$ cat src/rtl/acc_sweep_sequencer.sv
// acc_sweep_sequencer
//
// Sequencer between the correlator AXIS output and the accumulator AXIS input.
// For each acquisition it:
//   1. zeroes every word of the accumulator scratchpad BRAM (CLEAR),
//   2. discards correlator beats up to and including the next tlast (SYNC),
//   3. passes exactly accumulate_count frames through to the accumulator (RUN),
//   4. pulses done for one cycle (DONE) and returns to IDLE.
// The abort input cancels any acquisition in progress.
//
// Ports
//   s00_axis_aclk       clock for all logic
//   s00_axis_areset     synchronous reset, active-high
//   start / abort       single-cycle control pulses from the host
//   accumulate_count    frames per acquisition, latched on start
//   frame_len           beats per frame (1..2^BRAM_DEPTH), latched on start
//   s00_axis_*          upstream correlator stream
//   m00_axis_*          downstream accumulator stream
//   clr_bram_*          scratchpad clear write port (data is always zero)
//   busy                high in every state except IDLE
//   done                one-cycle completion pulse
//   frame_cnt           frames completed in the current or last run
//   len_err             sticky: a frame length did not match frame_len
//   cfg_err             sticky: a start request was rejected
module acc_sweep_sequencer #(
  parameter int unsigned BRAM_DEPTH          = 10,
  parameter int unsigned ACC_BRAM_DATA_WIDTH = 128,
  parameter int unsigned C_AXIS_TDATA_WIDTH  = 96
) (
  input  logic                           s00_axis_aclk,
  input  logic                           s00_axis_areset,

  input  logic                           start,
  input  logic                           abort,
  input  logic [15:0]                    accumulate_count,
  input  logic [BRAM_DEPTH:0]            frame_len,

  input  logic                           s00_axis_tvalid,
  output logic                           s00_axis_tready,
  input  logic [C_AXIS_TDATA_WIDTH-1:0]  s00_axis_tdata,
  input  logic                           s00_axis_tlast,

  output logic                           m00_axis_tvalid,
  input  logic                           m00_axis_tready,
  output logic [C_AXIS_TDATA_WIDTH-1:0]  m00_axis_tdata,
  output logic                           m00_axis_tlast,

  output logic [BRAM_DEPTH-1:0]          clr_bram_addr,
  output logic [ACC_BRAM_DATA_WIDTH-1:0] clr_bram_dataout,
  output logic                           clr_bram_we,

  output logic                           busy,
  output logic                           done,
  output logic [15:0]                    frame_cnt,
  output logic                           len_err,
  output logic                           cfg_err
);

  // Width of frame_len / beat_cnt, and one extra bit for overflow-free compares.
  localparam int unsigned LenW  = BRAM_DEPTH + 1;
  localparam int unsigned LenWx = BRAM_DEPTH + 2;

  // Largest legal frame length: 2^BRAM_DEPTH.
  localparam logic [LenW-1:0] MaxLen = {1'b1, {BRAM_DEPTH{1'b0}}};

  typedef enum logic [2:0] {
    StIdle,
    StClear,
    StSync,
    StRun,
    StDone
  } state_e;

  state_e                  state_q;
  logic [15:0]             acc_cnt_q;
  logic [LenW-1:0]         frame_len_q;
  logic [LenW-1:0]         beat_cnt_q;
  logic [15:0]             frame_cnt_q;
  logic [BRAM_DEPTH-1:0]   clr_addr_q;
  logic                    len_err_q;
  logic                    cfg_err_q;

  logic                    in_run;
  logic                    in_sync;
  logic                    beat_hs;
  logic                    sync_hs;
  logic                    cfg_bad;
  logic                    last_frame;
  logic [LenWx-1:0]        beat_num;
  logic [LenWx-1:0]        len_ext;
  logic [15:0]             frame_cnt_inc;

  // ---------------------------------------------------------------------------
  // Stream gating: zero-latency pass-through in RUN, drain-only in SYNC,
  // upstream held off everywhere else.
  // ---------------------------------------------------------------------------
  assign in_run          = (state_q == StRun);
  assign in_sync         = (state_q == StSync);

  assign m00_axis_tvalid = in_run & s00_axis_tvalid;
  assign s00_axis_tready = in_sync | (in_run & m00_axis_tready);
  assign m00_axis_tdata  = s00_axis_tdata;
  assign m00_axis_tlast  = s00_axis_tlast;

  assign beat_hs         = m00_axis_tvalid & m00_axis_tready;
  assign sync_hs         = in_sync & s00_axis_tvalid;

  // ---------------------------------------------------------------------------
  // Counter arithmetic
  // ---------------------------------------------------------------------------
  // 1-based index of the beat currently handshaking within its frame.
  assign beat_num      = {1'b0, beat_cnt_q} + LenWx'(1);
  assign len_ext       = {1'b0, frame_len_q};
  assign frame_cnt_inc = frame_cnt_q + 16'd1;
  assign last_frame    = (frame_cnt_inc == acc_cnt_q);

  assign cfg_bad = (accumulate_count == 16'd0) ||
                   (frame_len == '0) ||
                   (frame_len > MaxLen);

  // ---------------------------------------------------------------------------
  // Control FSM
  // ---------------------------------------------------------------------------
  always_ff @(posedge s00_axis_aclk) begin
    if (s00_axis_areset) begin
      state_q     <= StIdle;
      acc_cnt_q   <= 16'd0;
      frame_len_q <= '0;
      beat_cnt_q  <= '0;
      frame_cnt_q <= 16'd0;
      clr_addr_q  <= '0;
      len_err_q   <= 1'b0;
      cfg_err_q   <= 1'b0;
    end else begin
      unique case (state_q)
        StIdle: begin
          // Abort in the same cycle as start cancels the request outright.
          if (start && !abort) begin
            if (cfg_bad) begin
              cfg_err_q <= 1'b1;
            end else begin
              acc_cnt_q   <= accumulate_count;
              frame_len_q <= frame_len;
              beat_cnt_q  <= '0;
              frame_cnt_q <= 16'd0;
              clr_addr_q  <= '0;
              len_err_q   <= 1'b0;
              cfg_err_q   <= 1'b0;
              state_q     <= StClear;
            end
          end
        end

        StClear: begin
          // Address wraps back to zero after the last word, ready for next time.
          clr_addr_q <= clr_addr_q + BRAM_DEPTH'(1);
          if (clr_addr_q == '1) begin
            state_q <= StSync;
          end
        end

        StSync: begin
          // Everything up to and including the first tlast is a partial frame.
          if (sync_hs && s00_axis_tlast) begin
            state_q <= StRun;
          end
        end

        StRun: begin
          if (beat_hs) begin
            if (s00_axis_tlast) begin
              if (beat_num != len_ext) begin
                len_err_q <= 1'b1;
              end
              beat_cnt_q  <= '0;
              frame_cnt_q <= frame_cnt_inc;
              if (last_frame) begin
                state_q <= StDone;
              end
            end else begin
              // Overlong frame: flag on beat frame_len+1, keep counting to tlast.
              if (beat_num == len_ext + LenWx'(1)) begin
                len_err_q <= 1'b1;
              end
              if (beat_cnt_q != '1) begin
                beat_cnt_q <= beat_cnt_q + LenW'(1);
              end
            end
          end
        end

        StDone: begin
          state_q <= StIdle;
        end

        default: begin
          state_q <= StIdle;
        end
      endcase

      // Abort overrides any transition, including RUN -> DONE. A beat that
      // handshakes in the abort cycle has already been counted above.
      if (abort && (state_q != StIdle)) begin
        state_q <= StIdle;
      end
    end
  end

  // ---------------------------------------------------------------------------
  // Outputs decoded from registered state
  // ---------------------------------------------------------------------------
  // The reset term keeps the reset cycle itself from writing the scratchpad.
  assign clr_bram_we      = (state_q == StClear) & ~s00_axis_areset;
  assign clr_bram_addr    = clr_addr_q;
  assign clr_bram_dataout = '0;

  assign busy      = (state_q != StIdle);
  assign done      = (state_q == StDone);
  assign frame_cnt = frame_cnt_q;
  assign len_err   = len_err_q;
  assign cfg_err   = cfg_err_q;

endmodule

$ cat config.mk
export PLATFORM = ihp-sg13g2
export DESIGN_NAME = acc_sweep_sequencer
export DESIGN_NICKNAME = d
export VERILOG_FILES = /design/src/rtl/acc_sweep_sequencer.sv
export SDC_FILE = /design/constraint.sdc
export NUM_CORES = 1
export LEC_CHECK = 0
export BUFFER_PORTS_ARGS = -buffer_cell sg13g2_buf_2
export CAP_MARGIN = 30
export CELL_PAD_IN_SITES_DETAIL_PLACEMENT = 0
export CELL_PAD_IN_SITES_GLOBAL_PLACEMENT = 2
export CORE_ASPECT_RATIO = 1.1
export CORE_MARGIN = 25
export CORE_UTILIZATION = 27
export DETAILED_ROUTE_END_ITERATION = 8
export GPL_TIMING_DRIVEN = 0
export PLACE_DENSITY = 0.89
export SLEW_MARGIN = 5
export SYNTH_ARGS = -nofsm -noshare
export SYNTH_HDL_FRONTEND = slang
export SYNTH_SLANG_ARGS = --single-unit
$ cat constraint.sdc
create_clock -name s00_axis_aclk -period 2.7 [get_ports s00_axis_aclk]
set_input_delay 0.54 -clock s00_axis_aclk [delete_from_list [all_inputs] [get_ports s00_axis_aclk]]
set_output_delay 0.54 -clock s00_axis_aclk [all_outputs]
set_load 0.005 [all_outputs]
After elaboration in Yosys (flattened, before gate mapping)
Cells that the tools add are included.
Storage, ports and cells
  bits in registers: 69
  bits in latches: 0
  RAM bits: 0
  memory bits (read-only): 0
  input port bits: 130
  output and inout bits: 258
  word-level logic and storage cells: 91
  memories: 0
Cells by class
  $add $sub $neg: 5
  $mul: 0
  divide/modulo/power cells: 0
  magnitude comparators: 1
  equality and inequality tests: 19
  shifts and indexed selects: 0
  muxes and demuxes: 30
  bitwise gates (word level): 8
  reductions and logical operators: 20
Operators by type and width (count)
  $mux W16: 4
  $mux W11: 5
  $pmux W16 S2: 1
  $add A11 B1 Y12 const B: 2
  $pmux W11 S2: 1
  $mux W3: 7
  $mux W10: 2
  $pmux W10 S2: 1
  $add A16 B1 Y16 const B: 1
  $eq A16 B16 Y1: 1
  $logic_not A16 Y1: 1
  $eq A12 B12 Y1: 1
  $ne A12 B11 Y1: 1
  $pmux W3 S4: 1
  $add A11 B1 Y11 const B: 1
  $gt A11 B11 Y1 const B: 1
  $logic_not A11 Y1: 1
  $ne A11 B11 Y1 const B: 1
  $add A10 B1 Y10 const B: 1
  $eq A10 B10 Y1 const B: 1
  $reduce_and A5 Y1: 2
  $ne A3 B2 Y1 const B: 3
  $ne A2 B2 Y1 const B: 4
  $mux W1: 7
  other kinds (19): 32

Logic depth before layout (Yosys ltp)
Gate-level depths: netlist of run 1.
  word-level depth: 6
  depth in mapped cells: 12
  mapped depth without buffers: 7

Worst setup path after synthesis of run 1
No wires, ideal clock.
  kind: input to register
  start: input port accumulate_count[3]
  end: register frame_cnt_q[10] (netlist: frame_cnt[10])
  library setup time: 0.128 ns
  data arrival time: 1.618 ns
  required time: 2.572 ns
  path slack: 0.955 ns
  stages on the path: 10
  buffers on the path: 3
  path through: nor4_1 nand4_1 and2_1 buf_2 a21o_1 buf_1 a21oi_1 buf_2 o21ai_1 o21ai_1
Between the ends
  word-level cells in the longest chain between the ends: 5
Ends and longest elaborated chain
  from (decl): line 35  | input logic [15:0] accumulate_count,
  $logic_not A16 Y1: line 117  | assign cfg_bad = (accumulate_count == 16'd0) ||
  $logic_or A1 B1 Y1: line 117
  $logic_or A1 B1 Y1: line 118  | (frame_len == '0) ||
  $ne A2 B2 Y1 (no source line)
  $reduce_and A5 Y1 (no source line)
  to (signal assigned): line 176  | frame_cnt_q <= frame_cnt_inc;
  to (decl): line 78  | logic [15:0] frame_cnt_q;
No other way between the ends.
A chain may end at the register's enable or synchronous reset.

Final worst setup path of run 1
  start: input port accumulate_count[3]
  end: register frame_cnt_q[8] (netlist: frame_cnt[8])
The elaborated chain is that of the path after synthesis.

==> results of run 1 <==
==> synthesized netlist by cell type (12+ instances only) <==
master	count
o21ai_1	51
nor3_1	14
buf_2	13
nand3_1	20
nand4_1	17
buf_1	263
xnor2_1	30
and2_1	15
dfrbpq_1	69
a21oi_1	63
nand2_1	92
inv_1	21
nor2b_1	12
nor2_1	41
nor4_1	26
==> metrics by stage <==
| stage | instance area, sq um | hold slack, ns | instances | utilization | TNS, ns |
|---|---|---|---|---|---|
| floorplan | 11700 | 0.285 | 1038 | - | 0 |
| global placement | 13200 | 0.297 | 1200 | 0.355 | 0 |
| detailed placement | 13500 | 0.298 | 1233 | 0.362 | -0.447 |
| CTS | 14300 | 0.306 | 1261 | 0.383 | 0 |
| global route | 14300 | 0.321 | 1261 | 0.383 | 0 |
| finish | 14300 | 0.305 | 1261 | 0.383 | 0 |
==> final timing paths <==
check	startpoint	end	slack (ns)	depth (start not counted)
min	acc_cnt_q[2]	acc_cnt_q[2]	0.30	2
max reg2reg	beat_cnt_q[0]	len_err	0.54	12
max	accumulate_count[3]	frame_cnt[8]	0.27	12
min reg2reg	acc_cnt_q[2]	acc_cnt_q[2]	0.30	2
==> cell families after synthesis <==
logic type | after synthesis | share of synthesized area
AOI/OAI and AO/OA | 134 | 0.125
and+or+nand+nor | 287 | 0.254
buffers and inverters | 303 | 0.221
muxes | 9 | 0.0158
DFF | 69 | 0.327
other | 2 | 0.00141
xor gates and xnor gates | 39 | 0.0548
==> state kept, by name, indices dropped and copies added, names as in the netlist <==
| signal | flops |
|---|---|
| frame_cnt | 16 |
| state_q | 3 |
| clr_bram_addr | 10 |
| frame_len_q | 11 |
| beat_cnt_q | 11 |
| acc_cnt_q | 16 |
| len_err | 1 |
| cfg_err | 1 |
==> worst max-delay path, stage by stage <==
cell and delay, ns:
buf_2 0.06, nor4_1 0.43, nand4_1 0.28, and2_1 0.12, buf_2 0.08, a21o_1 0.11
buf_1 0.13, a21oi_1 0.30, buf_2 0.17, buf_1 0.19, o21ai_1 0.11, o21ai_1 0.06
==> cell usage in the layout (no fill, tap or decap), drive strengths merged, types with 17 or more instances in the layout <==
master,count
nor4,29
inv,32
tielo,128
buf,494
tiehi,69
nand2,92
nand4,17
nand3,20
xnor2,30
o21ai,51
dfrbpq,69
nor2,41
a21oi,63
==> power groups by stage <==
stage	Combinational, mW	Sequential, mW	Clock, mW
after floorplan	0.357	1.48	0
after global placement	0.549	1.49	0
after detailed placement	0.579	1.49	0
after CTS	0.582	1.48	1.31
after global routing	0.675	1.48	1.35
final	0.595	1.48	1.29
==> final cells by class <==
type,instances,area (sq um)
plain buffers,282,2170
multi-input cells,469,4650
inverters,21,114
clock buffers,17,749
fillers,2515,23000
clock inverters,11,59.9
flip-flops and latches,69,3380
tie cells,197,1430
repair buffers,195,1710
==> metal layers <==
layer / vias to the layer above / GRT usage / part of all wire
Metal5: - / 0 / 0
Metal4: 0 / 0 / 0.017
Metal3: 117 / 0.124 / 0.49
Metal2: 2653 / 0.166 / 0.50
Metal1: 3279 / - / -
==> impl_metrics.json, run 1 <==
{
  "ys_seq_area_frac": 0.327,
  "grt_pass1_vias": 6215,
  "syn_to_final_growth_pct": 38.1,
  "root_buffer": "buf_8",
  "rows": 53,
  "p_leak_nw": 1480,
  "drv_fanout": 1,
  "violations": "max-fanout violations",
  "p_seq_frac": 0.440,
  "cp.required_ns": 2.86,
  "wl_metal2_mm": 16.8,
  "skew_ns": 0.00574,
  "grt_start_max_net_pins": 17,
  "nets": 1382,
  "postCtsSetupRepairBufs": 0,
  "antenna_left": 0,
  "period_share": 0.900,
  "wl_metal4_microns": 587,
  "wl_metal3_mm": 16.4,
  "syn_inst": 843,
  "die_w_microns": 237,
  "clockBufferDepth": 2,
  "slew_headroom": 0.802,
  "die_h_microns": 255,
  "ir_worst_vdd_mv": 4.61,
  "synth.top_cell.area_share": 0.327,
  "switching_power_mw": 0.764,
  "clk_pin_slew_worst_paths_ns": 0.03,
  "viasPerCell": 4.80,
  "antenna_found_initial": 0,
  "cellPowerDensity_nw_per_um2": 236,
  "ys_ff_latch": 69,
  "drv_slew": 0,
  "setup_viol": 0,
  "core_sq_um": 37200,
  "grt_overflow_total": 0,
  "clk_latency_ns": 0.30,
  "synth_ff_type": "dfrbpq_1",
  "cts_hold_buf": 0,
  "io_pins": 388,
  "rsz0062_at_grt": "false",
  "drt-pass1-iter-count": 4,
  "power_mw": 3.36,
  "htreeDepth": 4,
  "num_vias": 6049,
  "critPathMaxFanout": 8,
  "die_area_sq_um": 60300,
  "place_ws_ns": -0.0772,
  "cts_tree": "built",
  "nWellTaps": 0,
  "place.gp.congestion": 0.627,
  "drtIter0Drc": 252,
  "timing.final.crit_period_ns": 2.43,
  "timing.max_cap.violations": 0,
  "wl_mm": 33.9,
  "critPathKind": "in2reg",
  "start_util": 0.278,
  "worst_ep_arrival_time_ns": 2.59,
  "grt_pass1_wl_mm": 47.6,
  "p_comb_frac": 0.177,
  "setup_slack_ns": 0.270,
  "drive_gt1_frac": 0.161,
  "netlist_area_sq_um": 10300,
  "p_clk_frac": 0.383,
  "endpoint_kind": "register",
  "switching_share": 0.227,
  "hold_viol": 0,
  "syn_avg_cell_area_sq_um": 12.3,
  "track_usage": 0.0717,
  "worst_pin_slew_ns": 0.497,
  "hp-class": "reg2reg",
  "numPortBuffers": 162,
  "status": "finished, violations left",
  "intPower_mw": 2.60,
  "synth_cell_type_count": 34,
  "clkSinkCount": 69,
  "drc": 0,
  "yosys_warnings": 1,
  "numCtsBuffers": 17,
  "wire_per_inst_microns": 26.9,
  "fmax_mhz": 412,
  "start_kind": "input pin",
  "cts_resized": 0,
  "synth_area_leaders": "dfrbpq_1 (33%), buf_1 (18%), nand2_1 (6.5%)",
  "hpwl_mm": 29.7,
  "synth_largest_area_cell": "dfrbpq_1",
  "diodes": 0
}
Note: power is estimated with default switching activity, not from simulation.
==> run 2, diff against run 1 <==
--- a/config.mk
+++ b/config.mk
@@ -14,7 +14,8 @@
 export CORE_UTILIZATION = 27
 export DETAILED_ROUTE_END_ITERATION = 8
 export GPL_TIMING_DRIVEN = 0
-export PLACE_DENSITY = 0.89
+export HOLD_SLACK_MARGIN = 0.06
+export PLACE_DENSITY = 0.95
 export SLEW_MARGIN = 5
 export SYNTH_ARGS = -nofsm -noshare
 export SYNTH_HDL_FRONTEND = slang
==> run 2 against run 1 <==
  * The run still ends with max-fanout violations unresolved
  * First-iteration DRC count rose by 12%
  * Sequential cell count did not move
  * Global-route usage barely moved
  * Core utilization did not move
  * Final area did not move
  * Critical path type unchanged
==> impl_metrics.json, run 2 (synthesized netlist as in run 1, its figures left out) <==
{
  "place_ws_ns": -0.0247,
  "start_util": 0.278,
  "drt-pass1-iter-count": 4,
  "worst_ep_arrival_time_ns": 2.50,
  "holdPathStages": 2,
  "nWellTaps": 0,
  "track_usage": 0.0714,
  "cts_tree": "built",
  "ir_worst_vdd_mv": 3.08,
  "power_mw": 3.36,
  "fmax_mhz": 428,
  "final_common_cell": "buf_1",
  "setup_slack_ns": 0.365,
  "root_buffer": "buf_8",
  "nets": 1382,
  "tns_ns": 0,
  "die_area_sq_um": 60300,
  "timing.final.crit_period_ns": 2.34,
  "period_share": 0.865,
  "nFillCells": 2526,
  "cts_hold_buf": 0,
  "p_seq_frac": 0.440,
  "clockBufferDepth": 2,
  "p_comb_frac": 0.177,
  "numCtsBuffers": 17,
  "hold_viol": 0,
  "grt_pass1_vias": 6103,
  "die_h_microns": 255,
  "switching_power_mw": 0.763,
  "drtIter0Drc": 283,
  "multi_input_area_sq_um": 4650,
  "final_cell_mix": "buf_1 (296), buf_2 (175), tielo (128), nand2_1 (92)",
  "worst_pin_slew_ns": 0.417,
  "drv_slew": 0,
  "wire_per_inst_microns": 26.7,
  "grt_pass1_wl_mm": 47.6,
  "hp-class": "reg2reg",
  "numPortBuffers": 162,
  "antenna_left": 0,
  "setup_viol": 0,
  "antenna_found_initial": 0,
  "wl_mm": 33.6,
  "clk_pin_slew_worst_paths_ns": 0.03,
  "p_clk_frac": 0.383,
  "timing.max_cap.violations": 0,
  "clk_latency_ns": 0.30,
  "worstRegToRegCells": 11,
  "slew_headroom": 0.834,
  "switching_share": 0.227,
  "place.gp.congestion": 0.635,
  "rsz0062_at_grt": "false",
  "cellPowerDensity_nw_per_um2": 236,
  "postCtsSetupRepairBufs": 0,
  "grt_start_max_net_pins": 17,
  "die_w_microns": 237,
  "diodes": 0,
  "drc": 0,
  "drive_gt1_frac": 0.161,
  "cts_resized": 0,
  "drv_fanout": 1,
  "num_vias": 6069,
  "htreeDepth": 4,
  "violations": "max-fanout violations",
  "intPower_mw": 2.60,
  "endpoint_kind": "register",
  "status": "finished, violations left",
  "hpwl_mm": 29.5,
  "regArea_sq_um": 3380,
  "rows": 53,
  "cp.required_ns": 2.86,
  "grt_overflow_total": 0,
  "critPathKind": "in2reg",
  "clkSinkCount": 69,
  "critPathMaxFanout": 8,
  "p_leak_nw": 1480,
  "core_sq_um": 37200,
  "skew_ns": 0.0127,
  "viasPerCell": 4.81,
  "io_pins": 388,
  "syn_to_final_growth_pct": 38.1,
  "start_kind": "input pin"
}
run 2: cell counts in the layout (fill, tap and decap cells not counted):
Identical to the previous run, type by type.
run 2: power groups by stage:
stage               sequential, mW  clock (mW)  combinational [mW]
global placement              1.49           0               0.546
detailed placement            1.49           0               0.577
CTS                           1.48        1.32               0.579
floorplan                     1.48           0               0.357
finish                        1.48        1.29               0.594
global route                  1.48        1.36               0.669
run 2: layout make-up:
| class | count | area share |
|---|---|---|
| Tie cell | 197 | 0.100 |
| Clock inverter | 11 | 0.00420 |
| Clock buffer | 17 | 0.0525 |
| Inverter | 21 | 0.00801 |
| Timing Repair Buffer | 195 | 0.120 |
| Buffer | 282 | 0.152 |
| Sequential cell | 69 | 0.237 |
| Multi-Input combinational cell | 469 | 0.326 |
run 2: metrics by stage:
| step | util | cells | hold WS [ns] | area (sq um) |
|---|---|---|---|---|
| after detailed placement | 0.362 | 1233 | 0.303 | 13500 |
| after global routing | 0.383 | 1261 | 0.328 | 14300 |
| final | 0.383 | 1261 | 0.308 | 14300 |
| after global placement | 0.355 | 1200 | 0.298 | 13200 |
| after floorplan | - | 1038 | 0.285 | 11700 |
| after CTS | 0.383 | 1261 | 0.311 | 14300 |
run 2: metal layers:
layer / wire (microns) / vias up / GRT usage
Metal5: 0 / - / 0
Metal4: 800 / 0 / 0.00151
Metal3: 16300 / 104 / 0.121
Metal2: 16500 / 2679 / 0.167
Metal1: - / 3286 / -
run 2: final timing paths:
path / startpoint / endpoint / slack (ns)
worst max-delay path: accumulate_count[3] / frame_cnt[8] / 0.36
worst min-delay path: acc_cnt_q[2] / acc_cnt_q[2] / 0.31
worst max register to register: frame_cnt[0] / state_q[2] / 0.58
worst min register to register: acc_cnt_q[2] / acc_cnt_q[2] / 0.31
run 2: worst max-delay path, stage by stage:
cell	delay [ns]
buf_2	0.06
nor4_1	0.37
nand4_1	0.26
and2_1	0.12
buf_2	0.08
a21o_1	0.11
buf_1	0.13
a21oi_1	0.28
buf_2	0.17
buf_1	0.19
o21ai_1	0.11
o21ai_1	0.06
==> run 3, diff against run 2 <==
--- a/config.mk
+++ b/config.mk
@@ -12,6 +12,7 @@
 export CORE_ASPECT_RATIO = 1.1
 export CORE_MARGIN = 25
 export CORE_UTILIZATION = 27
+export CTS_BUF_LIST = sg13g2_buf_8
 export DETAILED_ROUTE_END_ITERATION = 8
 export GPL_TIMING_DRIVEN = 0
 export HOLD_SLACK_MARGIN = 0.06
==> run 3 against run 2 <==
  * The run still ends with max-fanout violations unresolved
  * Core utilization down 0.94 points
  * Clock power fell by 39%
  * Total power fell by 15%
==> impl_metrics.json, run 3 (synthesized netlist as in run 1, its figures left out) <==
{
  "status": "finished, violations left",
  "violations": "max-fanout violations",
  "htreeDepth": 4,
  "clockBufferDepth": 2,
  "viasPerCell": 4.84,
  "antenna_left": 0,
  "stdcell_area_sq_um": 13900,
  "worstRegToRegCells": 11,
  "holdPathStages": 2,
  "grt_start_max_net_pins": 17,
  "clkSinkCount": 69,
  "ir_worst_vdd_mv": 5.49,
  "drv_slew": 0,
  "worst_pin_slew_ns": 0.359,
  "critPathMaxFanout": 8,
  "cts_tree": "built",
  "rsz0062_at_grt": "false",
  "setup_viol": 0,
  "slowest_delay_ns": 0.33,
  "hp-class": "reg2reg",
  "timing.rr.start": "frame_cnt[0]",
  "hold_viol": 0,
  "die_h_microns": 255,
  "slew_headroom": 0.857,
  "hp-start": "acc_cnt_q[2]",
  "timing.hold.ws_ns": 0.309,
  "wl_mm": 33.7,
  "dp_cells": 1233,
  "diodes": 0,
  "p_leak_nw": 1490,
  "cp.required_ns": 2.79,
  "cts_hold_buf": 0,
  "skew_ns": 0.00488,
  "crit_path_top_delay_cell": "nor4_1",
  "r2r_end": "state_q[2]",
  "worst_ep_arrival_time_ns": 2.49,
  "die_w_microns": 237,
  "start_kind": "input pin",
  "drtIter0Drc": 281,
  "hpwl_mm": 29.5,
  "numPortBuffers": 162,
  "syn_to_final_growth_pct": 34.7,
  "clk_pin_slew_worst_paths_ns": 0.03,
  "grt_pass1_vias": 6100,
  "timing.max_cap.violations": 0,
  "num_vias": 6108,
  "rows": 53,
  "root_buffer": "buf_8",
  "path_cells": "buf_2 -> nor4_1 -> nand4_1 -> and2_1 -> buf_2 -> a21o_1 -> buf_1 -> a21oi_1 -> buf_2 -> buf_1 -> o21ai_1 -> o21ai_1",
  "endpoint_kind": "register",
  "numCtsBuffers": 17,
  "nWellTaps": 0,
  "postCtsSetupRepairBufs": 0,
  "timing.final.crit_period_ns": 2.40,
  "cts_resized": 0,
  "drv_fanout": 1,
  "nets": 1382,
  "cpMostUsedCell": "buf_2",
  "core_sq_um": 37200,
  "track_usage": 0.0711,
  "drc": 0,
  "final_cell_mix": "buf_1 (296), buf_2 (175), tielo (128), nand2_1 (92)",
  "die_area_sq_um": 60300,
  "finish.utilization": 0.374,
  "grt_overflow_total": 0,
  "period_share": 0.890,
  "instances_no_fill": 1261,
  "tns_ns": 0,
  "drive_gt1_frac": 0.161,
  "final_common_cell": "buf_1",
  "drt-pass1-iter-count": 4,
  "io_pins": 388,
  "place.gp.congestion": 0.635,
  "clk_latency_ns": 0.23,
  "hold_path_end": "acc_cnt_q[2]",
  "critPathKind": "in2reg",
  "antenna_found_initial": 0,
  "place_area_sq_um": 13500,
  "cellPowerDensity_nw_per_um2": 205,
  "fmax_mhz": 416,
  "reg2reg_slack_ns": 0.57,
  "start_util": 0.278,
  "grt_pass1_wl_mm": 47.5,
  "wire_per_inst_microns": 26.7
}
-- run 3: per-layer routing --
| layer | vias up | global-route usage | routed length, microns |
|---|---|---|---|
| Metal4 | 2 | 0.00122 | 594 |
| Metal3 | 105 | 0.122 | 16400 |
| Metal2 | 2719 | 0.165 | 16600 |
| Metal5 | - | 0 | 8 |
| Metal1 | 3282 | - | - |
-- run 3: area by class of cell --
| class | instances | area, sq um |
|---|---|---|
| plain buffers | 282 | 2170 |
| clock buffers | 17 | 401 |
| clock inverters | 11 | 59.9 |
| fillers | 2547 | 23300 |
| inverters | 21 | 114 |
| multi-input cells | 469 | 4650 |
| flip-flops and latches | 69 | 3380 |
| tie cells | 197 | 1430 |
| repair buffers | 195 | 1710 |
-- run 3: report_power, final --
part / internal (mW) / switching [mW] / total, mW
logic: 0.245 / 0.348 / 0.593
clock network: 0.470 / 0.310 / 0.781
registers: 1.45 / 0.0252 / 1.48
total: 2.17 / 0.683 / 2.85
-- run 3: worst max path at each step --
stage	start	endpoint	slack (ns)	cells after the start
after floorplan	accumulate_count[3]	frame_cnt[10]	0.95	10
after global placement	accumulate_count[3]	frame_cnt[6]	0.09	11
after detailed placement	accumulate_count[3]	frame_cnt[8]	-0.02	12
after CTS	accumulate_count[3]	frame_cnt[8]	0.21	12
after global routing	accumulate_count[3]	frame_cnt[15]	0.1	12
final	accumulate_count[3]	frame_cnt[8]	0.30	12
-- run 3: critical path: cells and delay by family --
kind	cells	cell delay (ns)
buffers and inverters	5	0.63
AND/OR/NAND/NOR	3	0.75
AO/OA/AOI/OAI	4	0.57
-- run 3: stage by stage --
stage,power [mW],setup slack [ns]
finish,2.85,0.297
global placement,2.04,0.0947
detailed placement,2.07,-0.0247
CTS,2.87,0.208
floorplan,1.84,0.955
global route,3.00,0.0982
